<file path="src/rtl/mmio_input_port.sv">
// ---------------------------------------------------------------------------
// mmio_input_port
//
// Memory-mapped input peripheral for the slide switches and pushbuttons.
// Every raw input is synchronised and debounced. Three read-only or W1C
// registers expose the result to the core's load/store path.
//
//   +0  SW_DATA   {22'b0, debounced switches}            read-only
//   +4  KEY_DATA  {28'b0, debounced pressed keys}        read-only
//   +8  KEY_EDGE  {28'b0, sticky press flags}            write-1-to-clear
//
// Parameters
//   DEBOUNCE_CYCLES  consecutive stable synced cycles needed to accept a new
//                    input level (>= 2)
//   BASE_ADDR        byte address of SW_DATA (word aligned)
//
// Ports
//   clk      single clock, all state on the rising edge
//   reset    asynchronous, active-high
//   Address  byte address from the ALU
//   DataWr   store data
//   MemWr    store strobe
//   SW       raw slide switches (asynchronous, active-high)
//   KEY      raw pushbuttons (asynchronous, active-low)
//   hit      Address selects one of the three registers
//   DataRd   read data for the load mux (zero when not hit)
//   irq      any sticky press flag pending
// ---------------------------------------------------------------------------
module mmio_input_port #(
  parameter int          DEBOUNCE_CYCLES = 500000,
  parameter logic [31:0] BASE_ADDR       = 32'hFFFFFFF0
) (
  input  logic        clk,
  input  logic        reset,
  input  logic [31:0] Address,
  input  logic [31:0] DataWr,
  input  logic        MemWr,
  input  logic [9:0]  SW,
  input  logic [3:0]  KEY,
  output logic        hit,
  output logic [31:0] DataRd,
  output logic        irq
);

  localparam int NUM_SW = 10;
  localparam int NUM_KEY = 4;
  localparam int NUM_IN = NUM_SW + NUM_KEY;
  localparam int CW = $clog2(DEBOUNCE_CYCLES);
  localparam logic [CW-1:0] CNT_MAX = CW'(DEBOUNCE_CYCLES - 1);

  localparam logic [31:0] ADDR_SW   = BASE_ADDR;
  localparam logic [31:0] ADDR_KEY  = BASE_ADDR + 32'd4;
  localparam logic [31:0] ADDR_EDGE = BASE_ADDR + 32'd8;

  // Synchronisers hold raw polarity. The key bits reset to 1 (the raw
  // released level) so that a cleared chain never looks like a press.
  localparam logic [NUM_IN-1:0] SYNC_IDLE = {{NUM_KEY{1'b1}}, {NUM_SW{1'b0}}};

  logic [NUM_IN-1:0] sync1_reg;
  logic [NUM_IN-1:0] sync2_reg;
  logic [NUM_IN-1:0] synced;
  logic [NUM_IN-1:0] deb_level;
  logic [NUM_IN-1:0] deb_level_next;
  logic [NUM_KEY-1:0] edge_reg;
  logic [NUM_KEY-1:0] edge_next;
  logic [NUM_KEY-1:0] key_rise;
  logic [NUM_KEY-1:0] edge_clr;
  logic unused_data_hi;

  // Two-flop synchroniser chain for all 14 inputs.
  always_ff @(posedge clk or posedge reset) begin
    if (reset) begin
      sync1_reg <= SYNC_IDLE;
      sync2_reg <= SYNC_IDLE;
    end else begin
      sync1_reg <= {KEY, SW};
      sync2_reg <= sync1_reg;
    end
  end

  // Keys become active-high (pressed = 1) after synchronisation.
  assign synced = {~sync2_reg[NUM_IN-1:NUM_SW], sync2_reg[NUM_SW-1:0]};

  // Per-input debouncer. The counter measures how long the synced level has
  // disagreed with the accepted level. Any agreement restarts it, so a glitch
  // shorter than DEBOUNCE_CYCLES can never reach the terminal count.
  genvar gi;
  generate
    for (gi = 0; gi < NUM_IN; gi++) begin : g_deb
      logic [CW-1:0] cnt_reg;
      logic [CW-1:0] cnt_next;
      logic          deb_reg;
      logic          deb_next;

      always_comb begin
        cnt_next = cnt_reg;
        deb_next = deb_reg;
        if (synced[gi] == deb_reg) begin
          cnt_next = '0;
        end else if (cnt_reg == CNT_MAX) begin
          deb_next = synced[gi];
          cnt_next = '0;
        end else begin
          cnt_next = cnt_reg + CW'(1);
        end
      end

      always_ff @(posedge clk or posedge reset) begin
        if (reset) begin
          cnt_reg <= '0;
          deb_reg <= 1'b0;
        end else begin
          cnt_reg <= cnt_next;
          deb_reg <= deb_next;
        end
      end

      assign deb_level[gi]      = deb_reg;
      assign deb_level_next[gi] = deb_next;
    end
  endgenerate

  // A press is flagged in the same cycle the debounced key rises. This is
  // why the rise is taken from the next-state value.
  assign key_rise = deb_level_next[NUM_IN-1:NUM_SW] & ~deb_level[NUM_IN-1:NUM_SW];

  assign edge_clr = (MemWr && (Address == ADDR_EDGE)) ? DataWr[NUM_KEY-1:0] : '0;

  // Clear is applied first and the set is ORed in afterwards, so a
  // simultaneous set wins.
  assign edge_next = (edge_reg & ~edge_clr) | key_rise;

  always_ff @(posedge clk or posedge reset) begin
    if (reset) begin
      edge_reg <= '0;
    end else begin
      edge_reg <= edge_next;
    end
  end

  assign irq = |edge_reg;

  // Only the low nibble of the store data has meaning.
  assign unused_data_hi = ^DataWr[31:NUM_KEY];

  // Address decode and read mux.
  always_comb begin
    hit    = 1'b0;
    DataRd = 32'h0;
    if (Address == ADDR_SW) begin
      hit    = 1'b1;
      DataRd = {22'b0, deb_level[NUM_SW-1:0]};
    end else if (Address == ADDR_KEY) begin
      hit    = 1'b1;
      DataRd = {28'b0, deb_level[NUM_IN-1:NUM_SW]};
    end else if (Address == ADDR_EDGE) begin
      hit    = 1'b1;
      DataRd = {28'b0, edge_reg};
    end
  end

endmodule

</file>
<file path="config.mk">
export PLATFORM = asap7
export DESIGN_NAME = mmio_input_port
export DESIGN_NICKNAME = d
export VERILOG_FILES = /design/src/rtl/mmio_input_port.sv
export SDC_FILE = /design/constraint.sdc
export NUM_CORES = 1
export LEC_CHECK = 0
export ABC_AREA = 1
export BUFFER_PORTS_ARGS = -buffer_cell BUFx2_ASAP7_75t_R
export CAP_MARGIN = 20
export CORE_MARGIN = 3
export CORE_UTILIZATION = 60
export CORNER = WC
export CTS_CLUSTER_SIZE = 12
export DETAILED_ROUTE_END_ITERATION = 12
export HOLD_SLACK_MARGIN = 12.0
export PLACE_DENSITY = 0.81
export SETUP_SLACK_MARGIN = 40.0
export SLEW_MARGIN = 10
export SYNTH_ARGS = -nofsm -noshare
export SYNTH_HDL_FRONTEND = slang
export SYNTH_SLANG_ARGS = --single-unit
</file>
<file path="constraint.sdc">
# times in ps, capacitances in fF
create_clock -name clk -period 4730 [get_ports clk]
set_clock_uncertainty 15 [all_clocks]
set_input_delay 236.5 -clock clk [delete_from_list [all_inputs] [get_ports clk]]
set_output_delay 236.5 -clock clk [all_outputs]
set_load 1 [all_outputs]
</file>
## Word-level counts from Yosys, hierarchy flattened

Index checks and enable logic that the tools add are counted.

- $add $sub $neg: 14
- Eq/ne operators: 31
- Reduce and logical (&&, ||, !) cells: 12
- Multiplexer cells: 43
- Bitwise gates (word level): 16

Operators with widths:

| operator | number |
|---|---|
| 2-to-1 mux 19 bit | 28 |
| adder 19 x 1 -> 19 bit, second input constant | 14 |
| == test 19 bit, second input constant | 14 |
| == test 32 bit, second input constant | 3 |
| AND reduction 2 bit | 10 |
| == test 1 bit | 14 |
| 2-to-1 mux 4 bit | 3 |
| NOT 4 bit | 3 |
| 2-to-1 mux 1 bit | 11 |
| 2-to-1 mux 10 bit | 1 |
| NOT 1 bit | 10 |
| AND 4 bit | 2 |
| OR 4 bit | 1 |
| OR reduction 4 bit | 1 |
| logical AND 1 bit | 1 |

- Output and inout bits: 34
- Logic and storage cells: 147
- Register bits: 312

## Depth between registers and ports, before layout

Gate-level depths: netlist of run 1.

- Word-level depth: 6
- Gate-level depth with buffers: 9
- Mapped depth without buffers: 9

## Worst setup path after synthesis of run 1

No wires, ideal clock.

- Kind: in2out
- Start: input port Address[30]
- End: output port DataRd[0]
- Data arrival time: 467.7 ps
- Stages on the path: 7
- Path buffers: 0
- Setup slack: 4010.8 ps
- Data required time: 4478.5 ps
- Path through: NAND2x1 > NOR2x1 > NAND2x1 > NOR2x1 > AND2x2 > NAND3x1 > NAND3x1

- Longest elaborated chain between the ends: 4
- Elaborated cells on any way between the ends: 6
- Classes of those cells: eq/ne: 3; mux: 3

Ends and longest elaborated chain:

| item | RTL line | source |
|---|---|---|
| from (decl) | 35 | `input logic [31:0] Address,` |
| == test 32 bit | 156 | `end else if (Address == ADDR_EDGE) begin` |
| 2-to-1 mux 4 bit | 156 |  |
| 2-to-1 mux 4 bit | 153 | `end else if (Address == ADDR_KEY) begin` |
| 2-to-1 mux 10 bit * | 150 | `if (Address == ADDR_SW) begin` |
| to (decl) | 41 | `output logic [31:0] DataRd,` |

Mark *: on every way between the ends. The rest lies on a longest branch, timed or not.

## Worst setup path after layout of run 1

- Start: input port Address[10]
- End: output port DataRd[6]

- Longest elaborated chain between the ends: 2

Ends and longest elaborated chain:

| item | RTL line |
|---|---|
| == test 32 bit | 150 |
| 2-to-1 mux 10 bit | 150 |

Every way passes these cells.

==> reports/results.ini, run 1 <==
[critical_path]
cp.arrival_ps = 590
critPathLaunchType = input pin
end_kind = primary output
critPathKind = in -> out
worstPathMaxFanout = 10
worst_ep_required_time_ps = 4479
rrSetupSlack_ps = 4285

[global_route]
grt_pass1_vias = 15351
grt_max_degree = 81
grt.total_usage = 0.07069
gr-total-overflow = 0
grt_pass1_wl_um = 6988

[synth]
synth_area_per_cell_um2 = 0.1398
yosysMostFrequentCell = DFFASRHQNx1
synth_top_cell_area_share = 0.4615
yosysSeqAreaShare = 0.4615
ys_ff_latch = 312
ys_warn_count = 1
synth_area_leaders = DFFASRHQNx1 (46%), NAND2x1 (8.1%), NOR2x1 (7.3%), AND3x1 (6.5%), INVx1 (4.4%)
synthArstFlopShare = 1.000
synth_common_cells = DFFASRHQNx1 (312), INVx1 (260), NAND2x1 (238)
synth_top_cell_by_area = DFFASRHQNx1
synth_area_um2 = 256.3
synth.lib_cells_used.distinct = 34
synth_cells = 1833
synth-main-ff-cell = DFFASRHQNx1

[power]
powerDensity_mw_per_mm2 = 344.7
switchingPower_uw = 26.95
power_frac_comb = 0.090
switching_share = 0.2711
seq_power_share = 0.385
internal_power_uw = 69.80
peakVddDrop_uv = 263.9
p_clk_frac = 0.526
leakage_nw = 2659

[cells_and_area]
stdcell_area_um2 = 288.4
nNetsFinal = 2329
layout-drive-gt1-share = 0.1590
fillers = 2203
seq_area_um2 = 118.3
fin_cells = 2421
largest_reg_flops = 266
area_delta_synth_final_pct = 12.54
multi_input_area_um2 = 123.5
n_antenna_cell = 0

[floorplan]
die_h_um = 26.67
rows = 75
num_io_pins = 115
dieArea_um2 = 711.1
die_x_um = 26.67
initial_core_util = 0.6135
coreArea_um2 = 417.7

[drt]
m2Wirelength_um = 1486
via_per_inst = 6.738
drt_iter0_markers = 336
wl_um = 4177
drc_errors = 0
avgRoutedWirePerCell_um = 1.725
antenna_left = 0
wl_m3_um = 2142
dr_wl_m4_um = 363
vias = 16312
topRoutingLayerUsed = M5
drt_first_pass_iters = 4

[sta]
finalHoldViolations = 0
worst_slew_pin_slew_ps = 241.4
relSlewSlack = 0.2456
fin_crit_sh = 0.1778
timing.final.max_slew_violations = 0
min_period_ps = 841.0
setup_viol = 0
finalSetupTns_ps = 0
whs_ps = 47.10
max_freq_mhz = 1189
grt_setup_unrepaired = no
fin_ws_ps = 3889

[placement]
place_inst = 2357
pre_cts_slack_ps = 3878
io_buffers = 64
dp.final_hpwl_um = 3136
place_area_um2 = 278.4
gp_congestion = 0.5637

[clocking]
hold_buffers = 0
cts_tree = done
cts_buffers = 39
cts-root-buf = BUFx4
cts_max_path_buffers = 3
post_cts_resized = 0
clock_latency_ps = 145
cts_max_level = 2
cts_sinks = 312
path_clk_slew_ps = 21
cts_setup_buffers = 0

[run_status]
status = finished, final reports clean

[min_path]
hp-class = reg -> reg

[flow_run]
cap_violations = 0

-- critical path, cell delays in order --
cell	delay, ps
BUFx2	28
NAND2x1	18
NOR2x1	20
NAND2x1	54
NOR2x2	74
NAND2x2	80
NOR2x1	31
BUFx2	36
-- stage by stage --
stage | util | power [mW]
2_1_floorplan | - | 0.04679
3_3_place_gp | 0.6664 | 0.04780
3_5_place_dp | 0.6664 | 0.04790
4_1_cts | 0.6904 | 0.09992
5_1_grt | 0.6904 | 0.1031
6_report | 0.6904 | 0.09940
-- power groups by stage --
stage | sequential, mW | clock (mW) | combinational [mW]
after global placement | 0.0390 | 0 | 0.00877
after detailed placement | 0.0391 | 0 | 0.00883
after global routing | 0.0383 | 0.0553 | 0.00950
after floorplan | 0.0391 | 0 | 0.00769
after CTS | 0.0382 | 0.0528 | 0.00885
final | 0.0382 | 0.0522 | 0.00892
-- cells in the final DEF (no fill, tap or decap) --
master and instances:
DFFASRHQNx1 312, TIEHIx1 312, INVx1 259, NAND2x1 238, NOR2x1 214, AND3x1 191, AND2x2 93, AOI21x1 81
BUFx2 73, NAND3x1 60, AO21x1 59, OR3x1 45, BUFx8 42, OAI21x1 39, NOR3x1 35, AND4x1 34
OA21x2 34, TIELOx1 22, NOR2x2 19, NAND2x2 18, XNOR2x2 16, XOR2x2 15, INVx2 13, OR2x2 8
OR4x1 7, BUFx10 7, BUFx4 5, INVx3 3, INVx4 3, BUFx5 3, AOI211x1 2, NAND3x2 2
NOR3x2 2, OA211x2 1, AND3x2 1, OR2x4 1, AO31x2 1, BUFx3 1
-- path summary, 6_finish.rpt --
| kind | start | to | cells after the start |
|---|---|---|---|
| worst max register to register | g_deb[3].cnt_reg[0] | g_deb[3].cnt_reg[14] | 7 |
| min in group asynchronous | reset | sync1_reg[3] | 2 |
| worst min register to register | sync1_reg[2] | sync2_reg[2] | 1 |
| worst max-delay path | Address[10] | DataRd[6] | 8 |
| worst min-delay path | sync1_reg[2] | sync2_reg[2] | 1 |
| max in group asynchronous | reset | g_deb[10].cnt_reg[6] | 5 |
-- kinds of logic after synthesis --
group	after synthesis	synth area share
XOR/XNOR	31	0.01940
flip-flops	312	0.4615
AND/OR/NAND/NOR	968	0.3716
buffers and inverters	303	0.05610
AO/OA/AOI/OAI	217	0.09103
other	2	0.0003414
-- cell type report --
class / instances / share of cell area
clock buffers: 63 / 0.03448
clock inverters: 1 / 0.0002528
inverters: 277 / 0.04333
multi-input cells: 1216 / 0.4283
flip-flops and latches: 312 / 0.4101
well taps: 150 / 0.01517
tie cells: 334 / 0.05066
repair buffers: 68 / 0.01769
-- layer usage --
metal	track usage	vias up
M7	0	-
M6	0	0
M5	0.02140	0
M4	0.01909	142
M3	0.1478	755
M2	0.1560	9068
M1	-	6347
Note: power is estimated with default switching activity, not from simulation.
==> run 2, diff against run 1 <==
CORE_UTILIZATION = 56   (was 60)
PLACE_DENSITY = 0.79   (was 0.81)
clock period = 720 ps   (was 4730 ps; I/O delays follow)
==> reports/results.ini, run 2 (synthesis results as in run 1) <==
[global_route]
grt_pass1_vias = 15745  ; was 15351
gr-total-overflow = 0  ; unchanged
grt_max_degree = 70  ; was 81
grt_pass1_wl_um = 7366  ; was 6988 um
grt.total_usage = 0.06936  ; was 0.07069

[cells_and_area]
layout-drive-gt1-share = 0.1862  ; was 0.1590
n_antenna_cell = 0  ; unchanged
largest_reg_flops = 266  ; unchanged
area_delta_synth_final_pct = 15.45  ; was 12.54%
mostFrequentLayoutCells = DFFASRHQNx1 (312), TIEHIx1 (312), INVx1 (259), NAND2x1 (238), NOR2x1 (214)  ; unchanged
fillers = 2307  ; was 2203
nNetsFinal = 2429  ; was 2329

[floorplan]
num_io_pins = 115  ; unchanged
initial_core_util = 0.5705  ; was 0.6135
die_x_um = 27.39  ; was 26.67 um
dieArea_um2 = 750.3  ; was 711.1 um^2
coreArea_um2 = 449.2  ; was 417.7 um^2
die_h_um = 27.39  ; was 26.67 um
rows = 78  ; was 75

[drt]
avgRoutedWirePerCell_um = 1.754  ; was 1.725 um
drc_errors = 0  ; unchanged
antenna_left = 0  ; unchanged
m2Wirelength_um = 1618  ; was 1486 um
drt_first_pass_iters = 4  ; unchanged
vias = 16753  ; was 16312
drt_iter0_markers = 278  ; was 336
wl_m3_um = 2265  ; was 2142 um
wl_um = 4391  ; was 4177 um
via_per_inst = 6.693  ; was 6.738
dr_wl_m4_um = 423  ; was 363 um

[critical_path]
worst_ep_required_time_ps = 804  ; was 4479 ps
end_kind = flop  ; was primary output
critPathLaunchType = flop  ; was input pin
cp.arrival_ps = 534  ; was 590 ps
crit_start = g_deb[3].cnt_reg[0]  ; was Address[10]
worstPathMaxFanout = 7  ; was 10
critPathKind = reg -> reg  ; was in -> out
r2r-start = g_deb[3].cnt_reg[0]  ; unchanged

[sta]
timing.final.max_slew_violations = 0  ; unchanged
fin_crit_sh = 0.6249
setup_viol = 0  ; unchanged
relSlewSlack = 0.2421  ; was 0.2456
finalSetupTns_ps = 0  ; unchanged
grt_setup_unrepaired = no  ; unchanged
finalHoldViolations = 0  ; unchanged
worst_slew_pin_slew_ps = 242.5  ; was 241.4 ps
max_freq_mhz = 2222
fin_ws_ps = 270.0  ; was 3889 ps
min_period_ps = 450.0

[placement]
gp_congestion = 0.5591  ; was 0.5637
dp.final_hpwl_um = 3234  ; was 3136 um
pre_cts_slack_ps = 281.1  ; was 3878 ps
io_buffers = 64  ; unchanged

[run_status]
status = finished, final reports clean  ; unchanged

[clocking]
cts_buffers = 29  ; was 39
cts_sinks = 312  ; unchanged
cts_max_level = 1  ; was 2
clock_latency_ps = 143  ; was 145 ps
cts_max_path_buffers = 3  ; unchanged
cts_tree = done  ; unchanged
cts-root-buf = BUFx8  ; was BUFx4
path_clk_slew_ps = 18  ; was 21 ps

[power]
leakage_nw = 2787  ; was 2659 nW
peakVddDrop_uv = 2365  ; was 263.9 uV
powerDensity_mw_per_mm2 = 2220  ; was 344.7 mW/mm^2

[min_path]
hp-class = in -> reg  ; was reg -> reg
worstHoldStart = MemWr  ; was sync1_reg[2]

[flow_run]
cap_violations = 0  ; unchanged

-- run 2: repair_timing --
| item | CTS | global route |
|---|---|---|
| hold buffers | 109 | 0 |
| setup buffers | 0 | 0 |
| endpoints found under the hold margin | 183 | 0 |
-- run 2: worst paths after layout --
check,end,slack [ps],cells after the start
max,g_deb[3].cnt_reg[14],270,7
min,edge_reg[1],18,7
max reg2reg,g_deb[3].cnt_reg[14],270,7
min reg2reg,sync2_reg[2],47,1
max in group asynchronous,g_deb[4].cnt_reg[12],545,6
min in group asynchronous,g_deb[5].cnt_reg[2],27,6
-- run 2: report_power, final --
group          switching, mW  internal [mW]
sequential           0.00603          0.242
combinational         0.0358         0.0185
clock                  0.145          0.207
-- run 2: final cells by class --
class,count,area [um^2],area share
tie,334,14.61,0.04938
clock buffer,29,8.865,0.02996
tap,156,4.549,0.01538
sequential,312,118.3,0.3998
inverter,277,12.63,0.04268
multi-input combinational,1216,123.5,0.4175
clock inverter,1,0.1458,0.0004928
timing repair buffer,178,13.27,0.04485
-- run 2: layer usage --
metal | track usage | vias to the layer above | share of wire
M1 | - | 6522 | -
M2 | 0.1565 | 9375 | 0.37
M3 | 0.1474 | 773 | 0.52
M4 | 0.02083 | 83 | 0.096
M5 | 0.01103 | 0 | 0.019
M6 | 0 | 0 | 0
M7 | 0 | - | 0
-- run 2: per-stage QoR --
step                instance area [um^2]    util  instances  hold slack [ps]  total power, mW
floorplan                          270.8       -       2165            2.143           0.2930
global placement                   278.8  0.6206       2364            27.91           0.3006
detailed placement                 278.8  0.6206       2364            27.96           0.3015
CTS                                295.9  0.6586       2503            16.74           0.6603
global route                       295.9  0.6586       2503            19.97           0.6792
finish                             295.9  0.6586       2503            17.74           0.6567
-- run 2: critical path, cell delays in order (launching register included) --
cell and delay, ps:
DFFASRHQNx1 112, NOR2x2 38, NAND2x2 38, NOR2x2 38, NAND2x2 46, NOR2x2 48
XOR2x2 57, NOR2x2 14
==> run 3, diff against run 2 <==
ABC_AREA = 0   (was 1)
CORE_UTILIZATION = 60   (was 56)
PLACE_DENSITY = 0.81   (was 0.79)
clock period = 430 ps   (was 720 ps; I/O delays follow)
==> reports/results.ini, run 3 <==
[synth]
yosysMostFrequentCell = DFFASRHQNx1  ; unchanged
synth_top_cell_area_share = 0.5394  ; was 0.4615
synth_area_um2 = 219.3  ; was 256.3 um^2
synth.lib_cells_used.distinct = 31  ; was 34
synth-main-ff-cell = DFFASRHQNx1  ; unchanged
synth_area_leaders = DFFASRHQNx1 (54%), AND3x1 (8.1%), NAND2x1 (6.5%), XOR2x2 (4.6%), OR3x1 (3.8%)  ; was DFFASRHQNx1 (46%), NAND2x1 (8.1%), NOR2x1 (7.3%), AND3x1 (6.5%), INVx1 (4.4%)
ys_warn_count = 1  ; unchanged
yosysSeqAreaShare = 0.5394  ; was 0.4615
synthArstFlopShare = 1.000  ; unchanged
synth_top_cell_by_area = DFFASRHQNx1  ; unchanged
ys_ff_latch = 312  ; unchanged
synth_cells = 1390  ; was 1833
synth_common_cells = DFFASRHQNx1 (312), AND3x1 (202), NAND2x1 (162)  ; was DFFASRHQNx1 (312), INVx1 (260), NAND2x1 (238)
synth_area_per_cell_um2 = 0.1578  ; was 0.1398 um^2

[drt]
vias = 16888  ; was 16753
wl_um = 4763  ; was 4391 um
antenna_left = 0  ; unchanged
avgRoutedWirePerCell_um = 1.937  ; was 1.754 um
drt_first_pass_iters = 4  ; unchanged
drt_iter0_markers = 488  ; was 278
drc_errors = 0  ; unchanged
via_per_inst = 6.868  ; was 6.693

[global_route]
grt_max_degree = 130  ; was 70
gr-total-overflow = 0  ; unchanged
grt_pass1_wl_um = 7372  ; was 7366 um
grt.total_usage = 0.08389  ; was 0.06936
grt_pass1_vias = 15458  ; was 15745

[sta]
worst_slew_pin_slew_ps = 111.5  ; was 242.5 ps
timing.final.max_slew_violations = 0  ; unchanged
fin_ws_ps = -70.96  ; was 270.0 ps
finalHoldViolations = 0  ; unchanged
relSlewSlack = 0.6517  ; was 0.2421
fin_crit_sh = 1.165  ; was 0.6249
max_freq_mhz = 1996  ; was 2222 MHz
min_period_ps = 501.0  ; was 450.0 ps
grt_setup_unrepaired = yes  ; was no
setup_viol = 116  ; was 0

[clocking]
path_clk_slew_ps = 23  ; was 18 ps
cts_tree = done  ; unchanged
clock_latency_ps = 141  ; was 143 ps
cts_max_level = 2  ; was 1
cts-root-buf = BUFx4  ; was BUFx8
cts_sinks = 312  ; unchanged
cts_max_path_buffers = 3  ; unchanged
cts_buffers = 39  ; was 29

[floorplan]
die_h_um = 25.12  ; was 27.39 um
num_io_pins = 115  ; unchanged
coreArea_um2 = 355.1  ; was 449.2 um^2
dieArea_um2 = 630.9  ; was 750.3 um^2
initial_core_util = 0.6175  ; was 0.5705
die_x_um = 25.12  ; was 27.39 um
rows = 69  ; was 78

[placement]
io_buffers = 64  ; unchanged
place_inst = 2145  ; was 2364
gp_congestion = 0.5698  ; was 0.5591
dp.final_hpwl_um = 2956  ; was 3234 um

[cells_and_area]
nNetsFinal = 2373  ; was 2429
n_antenna_cell = 0  ; unchanged
final_common_cell = BUFx2
fin_util = 0.8328  ; was 0.6586
largest_reg_flops = 266  ; unchanged
area_delta_synth_final_pct = 34.87  ; was 15.45%
layout-drive-gt1-share = 0.4028  ; was 0.1862
mostFrequentLayoutCells = BUFx2 (443), DFFASRHQNx1 (312), TIEHIx1 (312), AND3x1 (202), NAND2x1 (156)  ; was DFFASRHQNx1 (312), TIEHIx1 (312), INVx1 (259), NAND2x1 (238), NOR2x1 (214)
fin_cells = 2459  ; was 2503

[power]
p_clk_frac = 0.538  ; was 0.536
switchingPower_uw = 307.5  ; was 186.4 uW
switching_share = 0.2703  ; was 0.2839
peakVddDrop_uv = 1770  ; was 2365 uV
powerDensity_mw_per_mm2 = 3846  ; was 2220 mW/mm^2
internal_power_uw = 826.5  ; was 467.5 uW
power_frac_comb = 0.100  ; was 0.086
seq_power_share = 0.362  ; was 0.379
leakage_nw = 3411  ; was 2787 nW

[min_path]
hp-class = in -> reg  ; unchanged

[critical_path]
critPathLaunchType = flop  ; unchanged
cp.arrival_ps = 594  ; was 534 ps
worstPathMaxFanout = 4  ; was 7
worst_ep_required_time_ps = 523  ; was 804 ps
worstPathCellList = OR5x2 > OR5x2 > BUFx3 > OR3x1 > XOR2x2 > AND2x2  ; was NOR2x2 > NAND2x2 > NOR2x2 > NAND2x2 > NOR2x2 > XOR2x2 > NOR2x2
end_kind = flop  ; unchanged
path_common_cell = OR5x2  ; was NOR2x2
slowest_delay_ps = 95  ; was 112 ps
slowest_stage = DFFASRHQNx1  ; unchanged
critPathKind = reg -> reg  ; unchanged

[flow_run]
cap_violations = 0  ; unchanged

[run_status]
status = complete, but fails checks  ; was finished, final reports clean
violations = setup timing

==> run 3: cell types whose count changed after synthesis, sizes merged, moves of 60 or more <==
cell / previous run / this run
AOI21: 81 / 2
INV: 277 / 83
NAND2: 256 / 162
NAND3: 62 / 2
NOR2: 233 / 30
==> run 3: final timing paths <==
| check | start | end | slack, ps | cells past startpoint |
|---|---|---|---|---|
| setup / recovery | g_deb[6].cnt_reg[4] | g_deb[6].cnt_reg[14] | -71 | 6 |
| hold / removal | SW[5] | sync1_reg[5] | 24 | 7 |
| setup reg to reg | g_deb[6].cnt_reg[4] | g_deb[6].cnt_reg[14] | -71 | 6 |
| hold reg to reg | sync1_reg[4] | sync2_reg[4] | 50 | 1 |
| max in group asynchronous | reset | sync2_reg[12] | 212 | 8 |
| min in group asynchronous | reset | g_deb[6].cnt_reg[18] | 38 | 7 |
==> run 3: power groups by stage <==
stage               Clock (mW)  Combinational (mW)  Sequential, mW
finish                   0.612               0.114           0.412
global route             0.638               0.120           0.412
CTS                      0.611               0.105           0.412
detailed placement           0              0.0898           0.421
global placement             0              0.0885           0.421
floorplan                    0              0.0625           0.426
==> run 3: layout make-up <==
class	instances	area [um^2]
sequential	312	118.3
tie	334	14.61
timing repair buffer	580	48.35
multi-input combinational	942	95.54
tap	138	4.024
fill	1301	59.37
inverter	83	4.024
clock buffer	70	10.94
==> run 3: timing repair <==
item	4_1_cts	5_1_grt
gates cloned	1	0
setup buffers	77	58
endpoints found under the hold margin	222	0
pin swaps	150	126
setup endpoints to repair	195	217
hold buffers	106	0
==> run 3: layer usage <==
layer	up-vias	share of wire	wire, um	track usage
M1	6268	-	-	-
M2	9321	0.31	1498	0.1795
M3	1204	0.54	2561	0.1824
M4	95	0.13	611	0.03019
M5	0	0.019	92	0.01397
M6	0	0	0	0
M7	-	0	0	0
==> run 3: metrics by stage <==
stage	worst slack [ps]	hold WS (ps)	instance area (um^2)	TNS, ps	power, mW
2_1_floorplan	-118.8	-12.36	234.8	-4243	0.4881
3_3_place_gp	-69.34	13.31	260.0	-1755	0.5093
3_5_place_dp	-72.23	13.47	260.0	-2077	0.5107
4_1_cts	-61.51	14.95	287.9	-1905	1.128
5_1_grt	-76.39	14.73	295.8	-3702	1.170
6_report	-70.96	23.76	295.8	-2707	1.137
==> run 3: cells by family (layout without fill, tap and decap cells) <==
kind of cell / count (synthesis) / in the layout / synth area share
xor+xnor: 73 / 73 / 0.05339
other cells: 2 / 334 / 0.0003989
compound gates: 94 / 94 / 0.04900
simple gates: 774 / 775 / 0.3231
buf+inv: 135 / 733 / 0.03471
flops: 312 / 312 / 0.5394
==> run 3: critical path, delay by kind of cell, from the launching register on <==
family | cells | cell delay (ps)
flip-flops | 1 | 95
XOR/XNOR | 1 | 57
buffers and inverters | 1 | 37
AND/OR/NAND/NOR | 4 | 264
